### src/rtl/divconv_pkg.sv
// rtl/divconv_pkg.sv - shared state encoding, mux selects and control decode for the Goldschmidt divider controller
package divconv_pkg;

  typedef enum logic [2:0] {
    S_IDLE   = 3'd0,
    S_INIT_D = 3'd1,
    S_INIT_N = 3'd2,
    S_ITER_N = 3'd3,
    S_ITER_D = 3'd4,
    S_DONE   = 3'd5
  } state_t;

  localparam logic [1:0] MUXA_REGA = 2'd0;
  localparam logic [1:0] MUXA_D    = 2'd1;
  localparam logic [1:0] MUXA_IA   = 2'd2;

  localparam logic [1:0] MUXB_D    = 2'd0;
  localparam logic [1:0] MUXB_X    = 2'd1;
  localparam logic [1:0] MUXB_REGB = 2'd2;
  localparam logic [1:0] MUXB_REGC = 2'd3;

  typedef struct packed {
    logic [1:0] sel_muxa;
    logic [1:0] sel_muxb;
    logic       load_rega;
    logic       load_regb;
    logic       load_regc;
    logic       busy;
    logic       done;
  } ctrl_t;

  // Moore decode: datapath controls depend on the state register alone
  function automatic ctrl_t decode_ctrl(input state_t s);
    ctrl_t c;
    c = '{sel_muxa: MUXA_REGA, sel_muxb: MUXB_D, default: 1'b0};
    case (s)
      S_INIT_D: begin
        c.sel_muxa  = MUXA_IA;
        c.sel_muxb  = MUXB_D;
        c.load_regb = 1'b1;
        c.load_rega = 1'b1;
        c.busy      = 1'b1;
      end
      S_INIT_N: begin
        c.sel_muxa  = MUXA_IA;
        c.sel_muxb  = MUXB_X;
        c.load_regc = 1'b1;
        c.busy      = 1'b1;
      end
      S_ITER_N: begin
        c.sel_muxa  = MUXA_REGA;
        c.sel_muxb  = MUXB_REGC;
        c.load_regc = 1'b1;
        c.busy      = 1'b1;
      end
      S_ITER_D: begin
        c.sel_muxa  = MUXA_REGA;
        c.sel_muxb  = MUXB_REGB;
        c.load_regb = 1'b1;
        c.load_rega = 1'b1;
        c.busy      = 1'b1;
      end
      S_DONE:  c.done = 1'b1;
      default: ;
    endcase
    return c;
  endfunction

endpackage

### src/rtl/divconv_ctrl.sv
// rtl/divconv_ctrl.sv - Goldschmidt divide sequencer: steps the datapath and captures the final rounded quotient
module divconv_ctrl
  import divconv_pkg::*;
#(
  parameter int ITERS = 3
) (
  input  logic       clk,
  input  logic       reset,
  input  logic       start,
  input  logic [7:0] q,
  output logic [1:0] sel_muxa,
  output logic [1:0] sel_muxb,
  output logic       load_rega,
  output logic       load_regb,
  output logic       load_regc,
  output logic       busy,
  output logic       done,
  output logic [7:0] quot
);

  if (ITERS < 1 || ITERS > 7) begin : g_bad_iters
    $error("divconv_ctrl: ITERS must be within 1..7");
  end

  localparam logic [2:0] LAST_ITER = 3'(ITERS - 1);

  state_t     state_q, state_d;
  logic [2:0] cnt_q, cnt_d;
  logic [7:0] quot_q, quot_d;
  ctrl_t      ctrl;

  always_comb begin
    state_d = state_q;
    cnt_d   = cnt_q;
    quot_d  = quot_q;
    case (state_q)
      S_IDLE:   if (start) state_d = S_INIT_D;
      S_INIT_D: state_d = S_INIT_N;
      S_INIT_N: begin
        cnt_d   = 3'd0;
        state_d = S_ITER_N;
      end
      // N is refined before D so the current K is used before ITER_D overwrites it
      S_ITER_N: begin
        if (cnt_q == LAST_ITER) begin
          quot_d  = q;
          state_d = S_DONE;
        end else begin
          state_d = S_ITER_D;
        end
      end
      S_ITER_D: begin
        cnt_d   = cnt_q + 3'd1;
        state_d = S_ITER_N;
      end
      S_DONE:   state_d = S_IDLE;
      default:  state_d = S_IDLE;
    endcase
  end

  always_ff @(posedge clk or posedge reset) begin
    if (reset) begin
      state_q <= S_IDLE;
      cnt_q   <= 3'd0;
      quot_q  <= 8'h00;
    end else begin
      state_q <= state_d;
      cnt_q   <= cnt_d;
      quot_q  <= quot_d;
    end
  end

  assign ctrl      = decode_ctrl(state_q);
  assign sel_muxa  = ctrl.sel_muxa;
  assign sel_muxb  = ctrl.sel_muxb;
  assign load_rega = ctrl.load_rega;
  assign load_regb = ctrl.load_regb;
  assign load_regc = ctrl.load_regc;
  assign busy      = ctrl.busy;
  assign done      = ctrl.done;
  assign quot      = quot_q;

endmodule

### config.mk
export PLATFORM = asap7
export DESIGN_NAME = divconv_ctrl
export DESIGN_NICKNAME = d
export VERILOG_FILES = /design/src/rtl/divconv_pkg.sv /design/src/rtl/divconv_ctrl.sv
export SDC_FILE = /design/constraint.sdc
export NUM_CORES = 1
export LEC_CHECK = 0
export ABC_CLOCK_PERIOD_IN_PS = 287
export BUFFER_PORTS_ARGS = -buffer_cell BUFx4_ASAP7_75t_R
export CELL_PAD_IN_SITES_DETAIL_PLACEMENT = 1
export CELL_PAD_IN_SITES_GLOBAL_PLACEMENT = 2
export CORE_MARGIN = 1
export CORE_UTILIZATION = 34
export CORNER = BC
export CTS_CLUSTER_SIZE = 10
export DETAILED_ROUTE_END_ITERATION = 7
export PLACE_DENSITY = 0.95
export SYNTH_ARGS = -nofsm -noshare
export SYNTH_HDL_FRONTEND = slang
export SYNTH_SLANG_ARGS = --single-unit
### constraint.sdc
# times in ps, capacitances in fF
create_clock -name clk -period 287 [get_ports clk]
set_input_delay 28.7 -clock clk [delete_from_list [all_inputs] [get_ports clk]]
set_output_delay 28.7 -clock clk [all_outputs]
set_load 10 [all_outputs]
# Yosys cells after proc, flatten, opt, wreduce, memory -nomap -nowiden
# Cells that the tools add are included.
[word_totals]
reg_bits = 14
elab_cells = 27
output_inout_bits = 17
input_bits = 11
[classes]
n_mux = 9
add_sub_neg = 1
reduce_logical = 7
n_eq_ne = 7
[ops]
columns = ["cell", "count"]
rows = [
  ["4-bit case mux with 4 select lines", 1],
  ["3-bit case mux with 4 select lines", 1],
  ["3-bit by 2-bit equality test with 1-bit output, second input constant", 3],
  ["3-bit equality test, second input constant", 2],
  ["3-bit case mux with 2 select lines", 1],
  ["2-bit OR reduction", 3],
  ["1-bit 2-to-1 mux", 4],
  ["4-bit OR reduction", 1],
  ["3-bit by 1-bit adder with 3-bit output, second input constant", 1],
  ["3-bit by 1-bit equality test with 1-bit output, second input constant", 1],
  ["3-bit zero test", 1],
  ["3-bit 2-to-1 mux", 1],
  ["2-bit 2-to-1 mux", 1],
  ["2-bit inequality test, second input constant", 1],
  ["2-bit AND reduction", 1],
  ["2-bit nonzero test", 1],
]

# Logic depth before layout (Yosys ltp)
# Gate-level depths: netlist of run 1.
[depth]
word_depth = 3
mapped_depth = 5
ltp_nobuf = 4

# Worst setup path before layout of run 1
# Ideal clock, no wire load.
[synth_timing]
path_type = "reg-to-output"
startpoint = "register state_q[2]"
endpoint = "output port busy"
arrival_ps = 169.4
path_stages_with_launch = 5
n_path_buf = 1
required_time_ps = 258.3
path_slack_ps = 88.9
cell_sequence = "DFFASRHQNx1 BUFx3 XOR2x2 AND2x2 AO21x1"
[synth_via]
elab_chain_cells = 3
elab_cells_between_ends = 6
classes_between = "eq/ne (4); mux (1); reduce/logical (1)"
[synth_lines]
columns = ["element", "line", "source"]
rows = [
  ["from (decl)", "divconv_ctrl.sv:27", "state_t state_q, state_d;"],
  ["from (signal assigned)", "divconv_ctrl.sv:67", "state_q <= state_d;"],
  ["3-bit equality test (tied with other cells)", "divconv_pkg.sv:36", "case (s)"],
  ["4-bit OR reduction (no line) *", "-", ""],
  ["1-bit 2-to-1 mux *", "divconv_pkg.sv:36", ""],
  ["to (decl)", "divconv_ctrl.sv:16", "output logic busy,"],
]
# Mark *: on every way between the ends. The rest lies on a longest branch, timed or not.

# Worst setup path in the final report of run 1
[layout_timing]
startpoint = "register state_q[1]"
endpoint = "output port sel_muxb[0]"
[layout_via]
elab_chain_cells = 2
elab_cells_between_ends = 5
classes_between = "eq/ne (4); mux (1)"
[layout_lines]
columns = ["element", "line", "source"]
rows = [
  ["3-bit equality test (tied with other cells)", "divconv_pkg.sv:36", ""],
  ["4-bit case mux with 4 select lines *", "divconv_pkg.sv:36", ""],
  ["to (decl)", "divconv_ctrl.sv:12", "output logic [1:0] sel_muxb,"],
]
# Marks and branches as above.

==> summary.md, run 1 <==
| Metric | Value |
|---|---|
| Worst-Skew Late Latency | roughly 31 ps |
| Ys flop type | DFFASRHQNx1 |
| Layout-stage area growth over the synthesis result | 36.2% |
| Mapped cell area | approximately 12 sq um |
| Leak pwr | 7.71 nW |
| Count of final setup violators | 0 |
| Core Area | about 33 sq um |
| Sort of element at the start of the critical path | register |
| Worst reg2reg path startpoint | state_q[0] |
| Most instantiated library cell after synthesis | INVx1 |
| Cell taking the most area after synthesis | DFFASRHQNx1 |
| Vias after detailed routing | 895 |
| Via count of the first global-routing pass | 933 |
| DIE WIDTH | 7.85 um |
| Final-layout fill cell count | 247 |
| Share of the synthesized area in the top cell type | between 40% and 50% |
| Result of the run | finished, final reports clean |
| Row Count | 21 |
| Final RePlAce weighted congestion | 0.476 |
| Data required time of the worst path | 258 ps |
| Average routed wire per standard cell | 1.39 um |
| Maximum net fanout on the critical path | 13 |
| Transition time of the tightest slew-check pin | approximately 85 ps |
| CTS Buf Count | 3 |
| Max Freq | 4230 MHz |
| Class of the worst hold path | input port to asynchronous set/reset pin |
| Register area | around 5.3 sq um |
| Number of cells produced by synthesis | 88 |
| Dominant cells by area after synthesis | DFFASRHQNx1, OA21x2, OR3x1, AO21x1, INVx1 |
| Share of async-settable or async-resettable flops after synthesis | 100% |
| TritonCTS clock tree | built |
| Most common library cells after synthesis | INVx1, DFFASRHQNx1, OA21x2, OR3x1, AO21x1 |
| First-pass GRT wire length | approximately 390 um |
| Overall fraction of global-route tracks in use | 5.06% |
| Worst-case reg-to-reg path depth | 3 |
| Crit Path Class | register to output port |
| Number of hold buffers added after cts | 0 |
| 1st-pass router iterations | 2 |
| Worst R2R End | quot[2] |
| Clk Tree Root Cell | BUFx2 |
| Ratio of routed vias to standard cells | around 5.4 |
| Die area | 61.7 sq um |
| Quantity of I/O buffers inserted on ports | 26 |
| Sequential fraction of the synthesis area | between 40 and 50% |
| H-tree lvl count | 1 |
| IO Pins | 28 |
| Cell Area, Placed | 15.5 sq um |
| Overflow left after global routing | 0 |
| Hold Violations, Final | 0 |
| Final worst hold slack | between 15 and 20 ps |
| Total wire length | 231 um |
| Max cap viols | 0 |
| Worst IR drop on VDD | 14.9 mV |
| Maximum number of pins on one net before global-route repair | 15 |
| Power density relative to cell area | 42,200 mW/mm^2 |
| Worst rel slew slack | 73.6% |
| Worst setup skew after layout | between 2 and 2.5 ps |
| Number of gates resized after CTS | 0 |
| Number of different library cells in the post-synthesis netlist | 23 |
| Synthesis warning total | 1 |
| Half-perimeter wire length of the detailed placement result | 182 um |
| Mean post-synth cell area | 0.132 sq um |
| Initial Utilization | between 30% and 40% |
| Kind of end point of the critical path | output port |
| Bufs on Longest Clock Path | 2 |
| Setup repair after global routing missed its margin | no |
| Number of routed nets with antenna violations | 0 |
| Setup Total Neg Slack | 0 ps |
| Detailed Route Iter0 Violations | 12 |
| Post-synthesis register bit count | 14 |
| Count of unresolved DRC violations after routing | 0 |
| Post-route clock period utilization | 82.4% |
| Vertical die dimension | approximately 7.9 um |
| Minimum clock period after layout | 236 ps |
| Clock sinks | 14 |
| Setup Buffers After CTS | 0 |
| Reg2reg setup slack | 98 ps |
| Multi-input gate area in the final layout | 4.90 sq um |
| Critical path arrival | 208 ps |
| Total non-filler cell area in the finished layout | 15.9 sq um |
| Clock-pin transition on the worst setup and hold timing paths | around 19 ps |
| Layout cell share with drive strength beyond 1 | 40.3% |
| Fin. max-slew vios | 0 |
| Antenna Diode Count | 0 |
| Nets | 136 |
## how the worst max path moves through the flow
stage / start / to / slack [ps] / cells past startpoint
after floorplan: state_q[2] / busy / 89 / 4
after global placement: state_q[1] / load_regc / 91 / 4
after detailed placement: state_q[1] / sel_muxb[0] / 87 / 4
after CTS: state_q[1] / sel_muxb[0] / 50 / 4
after global routing: state_q[1] / sel_muxb[0] / 42 / 4
final: state_q[1] / sel_muxb[0] / 51 / 4
## flip-flops by register name, indices dropped and copies added (netlist names)
signal   count
cnt_q        3
quot         8
state_q      3
## layer usage
metal  wire length [um]  vias up  track usage (%)
M1                    -      338                -
M2                   81      490             10.3
M3                  110       50             10.0
M4                   24       17             2.01
M5                   15        0             2.74
M6                    0        0                0
M7                    0        -                0
## kinds of logic after synthesis
logic type	share of synthesized area (%)
AOI/OAI and AO/OA	17.8
xor gates and xnor gates	4.13
buffers and inverters	11.6
DFF	45.6
other	0.751
and+or+nand+nor	20.2
## where the power goes
part / internal [W] / leakage, nW / switching (W) / total (W)
registers: 0.000114 / 1.53 / 0.0000447 / 0.000159
clock network: 0.0000297 / 0.283 / 0.0000234 / 0.0000531
logic: 0.000183 / 5.90 / 0.000275 / 0.000458
## cell usage in the layout, fill, tap and decap left out, drive strengths merged, types with 2 or more instances in the layout
cell,Yosys,layout
BUF,7,30
INV,16,16
DFFASRHQN,14,14
TIEHI,1,14
OA21,11,11
OR3,11,11
AO21,8,8
AND3,5,5
XOR2,3,3
AND2,2,2
NAND2,2,2
NOR2,2,2
## critical path, cell delays in order, from the launching register on
cell,delay [ps]
DFFASRHQNx1,72
INVx1,32
NAND2x2,29
INVx1,13
BUFx4,28
## stage by stage
| stage | setup slack, ps | power [W] | cells | utilization, % |
|---|---|---|---|---|
| 3_3_place_gp | 90.8 | 0.000618 | 162 | 47.2 |
| 2_1_floorplan | 88.9 | 0.000526 | 101 | - |
| 4_1_cts | 49.7 | 0.000674 | 166 | 48.4 |
| 6_report | 50.5 | 0.000670 | 166 | 48.4 |
| 5_1_grt | 41.7 | 0.000689 | 166 | 48.4 |
| 3_5_place_dp | 86.7 | 0.000620 | 162 | 47.2 |
## cell type report
cell class | count | area share (%)
Clock buffer | 4 | 2.48
Inverter | 16 | 4.60
Multi-Input combinational cell | 49 | 30.9
Sequential cell | 14 | 33.5
Tap cell | 42 | 7.72
Tie cell | 15 | 4.14
Timing Repair Buffer | 26 | 16.7
No activity file was read; power rests on OpenSTA's default activity.
==> run 2: changes to the inputs <==
- ABC_AREA: not set -> 1
- ABC_CLOCK_PERIOD_IN_PS: 287 -> 235
- CORE_UTILIZATION: 34 -> 35
- PLACE_DENSITY: 0.95 -> 0.91
- clock period: 287 -> 235 ps (I/O delays scaled with it)
==> run 2 against run 1 <==
  * Via count decreased by 2.1%
  * Global-route usage decreased by 0.14 points
  * Sequential power increased by 22%
  * Clock-buffer cell count unchanged
  * Register-to-register slack got worse by 30 ps
  * Core utilization decreased by 0.85 points
  * Synthesized area increased by 22%
  * Synthesized cell count increased by 6.8%
  * Hold slack got worse by 8.0 ps
  * Flip-flop and latch count unchanged
  * Final cell count increased by 7.2%
  * Clock skew increased by 0.12 ps
  * Critical path type unchanged
  * Critical endpoint is now busy
  * Largest cell class is now multi-input gates
  * Highest routed layer unchanged
==> summary.md, run 2 <==
| Metric | Value |
|---|---|
| Most common library cells after synthesis | DFFASRHQNx1, INVx1, OAI21x1 |
| Share of the synthesized area in the top cell type | around 37% |
| Post-route clock period utilization | 93.7% |
| Worst-Skew Late Latency | 31 ps |
| Clock sinks | 14 |
| DIE WIDTH | approximately 8.4 um |
| Number of routed nets with antenna violations | 0 |
| IO Pins | 28 |
| M3 wire length | 118 um |
| Critical path arrival | 197 ps |
| Setup repair after global routing missed its margin | no |
| First-pass GRT wire length | ~430 um |
| Total wire length | approximately 250 um |
| Overall fraction of global-route tracks in use | 4.92% |
| Multi-input gate area in the final layout | ~7.4 sq um |
| Kind of end point of the critical path | output port |
| Share of async-settable or async-resettable flops after synthesis | 100% |
| Detailed Route Iter0 Violations | 6 |
| Ratio of routed vias to standard cells | 4.92 |
| Register area | roughly 5.3 sq um |
| Synthesis warning total | 1 |
| Number of cells produced by synthesis | 94 |
| Die area | between 70 and 80 sq um |
| Worst rel slew slack | 72.8% |
| Transition time of the tightest slew-check pin | 86.9 ps |
| Worst IR drop on VDD | 10.1 mV |
| Leak pwr | 10.0 nW |
| Clock-pin transition on the worst setup and hold timing paths | 19 ps |
| Maximum number of pins on one net before global-route repair | 15 |
| Fin. max-slew vios | 0 |
| DR WL M4 | 23 um |
| Mapped cell area | about 14 sq um |
| Max Freq | 4540 MHz |
| Setup Total Neg Slack | 0 ps |
| Layout cell share with drive strength beyond 1 | between 30% and 40% |
| Final Worst Setup Slack | 14.8 ps |
| Sort of element at the start of the critical path | register |
| Largest register FFs | 8 |
| Minimum clock period after layout | 220 ps |
| Final RePlAce weighted congestion | 0.480 |
| Power density relative to cell area | 47,900 mW/mm^2 |
| Average routed wire per standard cell | about 1.4 um |
| Clk Tree Root Cell | BUFx2 |
| M2 wire length | 91 um |
| Via count of the first global-routing pass | around 960 |
| Highest layer used for signal routing | M5 |
| Row Count | 23 |
| Antenna Diode Count | 0 |
| Worst setup skew after layout | 2.24 ps |
| Post-placement worst setup slack | 50.8 ps |
| Cell taking the most area after synthesis | DFFASRHQNx1 |
| Data required time of the worst path | ~210 ps |
| Hold Violations, Final | 0 |
| Layout-stage area growth over the synthesis result | 31.0% |
| Initial Utilization | 36.3% |
| Crit Path Class | register to output port |
| Vias after detailed routing | 876 |
| Count of final setup violators | 0 |
| Dominant cells by area after synthesis | DFFASRHQNx1, NAND3x1, NAND2x2, OAI21x1, NAND2x1 |
| Quantity of I/O buffers inserted on ports | 26 |
| Nets | approximately 140 |
| Half-perimeter wire length of the detailed placement result | around 210 um |
| Ys flop type | DFFASRHQNx1 |
| Max cap viols | 0 |
| Bufs on Longest Clock Path | 2 |
| Commonest cells after routing, fill and taps aside | BUFx4, DFFASRHQNx1, TIEHIx1 |
| TritonCTS clock tree | built |
| Class of the worst hold path | input port to register |
| 1st-pass router iterations | 2 |
| Mean post-synth cell area | 0.152 sq um |
| Setup Buffers After CTS | 0 |
| H-tree lvl count | 1 |
| Most common cell after layout, fill and taps aside | BUFx4 |
| Number of gates resized after CTS | 0 |
| Post-synthesis register bit count | 14 |
| Layout Utilization | 47.6% |
| Vertical die dimension | 8.38 um |
| Overflow left after global routing | 0 |
| Reg2reg setup slack | 68 ps |
| Design Power | 0.000893 W |
| Number of different library cells in the post-synthesis netlist | 24 |
| Number of hold buffers added after cts | 0 |
| Sequential fraction of the synthesis area | 37.3% |
| Final-layout fill cell count | 267 |
| CTS Buf Count | 3 |
| Core Area | 39.2 sq um |
| Count of unresolved DRC violations after routing | 0 |
| Most instantiated library cell after synthesis | DFFASRHQNx1 |
| Result of the run | finished, final reports clean |
| Maximum net fanout on the critical path | 6 |
## run 2: cell types whose count changed after synthesis, moves of 7 or more
cell,delta
NAND2x1,+7
NAND2x2,+9
NAND3x1,+11
OA21x2,-10
OR3x1,-11
OAI21x1,+11
## run 2: cells by family after synthesis
logic type                after synthesis  share of synthesized area [%]
xor gates and xnor gates                1                           1.13
AOI/OAI and AO/OA                      16                           12.6
and+or+nand+nor                        39                           38.4
buffers and inverters                  22                           10.0
DFF                                    14                           37.3
other                                   2                          0.614
## run 2: through the flow
step | cell area (sq um) | std cells | hold slack, ps
5_1_grt | 18.7 | 178 | 10.7
3_3_place_gp | 18.3 | 174 | 46.2
2_1_floorplan | 14.8 | 107 | 27.5
3_5_place_dp | 18.3 | 174 | 46.4
4_1_cts | 18.7 | 178 | 10.9
6_report | 18.7 | 178 | 11.1
## run 2: final cells by class
class,count,share of cell area [%]
multi-input cells,56,39.8
tie cells,15,3.52
well taps,46,7.19
repair buffers,28,15.2
inverters,15,3.83
clock buffers,4,2.11
flip-flops and latches,14,28.4
## run 2: path summary, 6_finish.rpt
kind / from / to / depth (start not counted)
setup / recovery: state_q[1] / busy / 5
hold / removal: start / state_q[0] / 3
setup reg to reg: state_q[2] / quot[4] / 5
hold reg to reg: quot[4] / quot[4] / 3
max in group asynchronous: reset / quot[6] / 2
min in group asynchronous: reset / state_q[1] / 2
## run 2: power breakdown
group / internal [W] / total (W) / switching, W
logic: 0.000200 / 0.000633 / 0.000433
registers: 0.000150 / 0.000194 / 0.0000447
clock network: 0.0000363 / 0.0000662 / 0.0000299
## run 2: layer usage
layer  global-route usage (%)  vias to the layer above
M7                          0                        -
M6                          0                        0
M5                       2.14                        0
M4                       2.40                       11
M3                       9.74                       41
M2                       9.94                      475
M1                          -                      349
## run 2: critical path: stages, from the launching register on
cell         delay, ps
DFFASRHQNx1         66
NAND2x2             18
NOR2x1              21
NOR2x1              20
OAI21x1             10
BUFx4               27
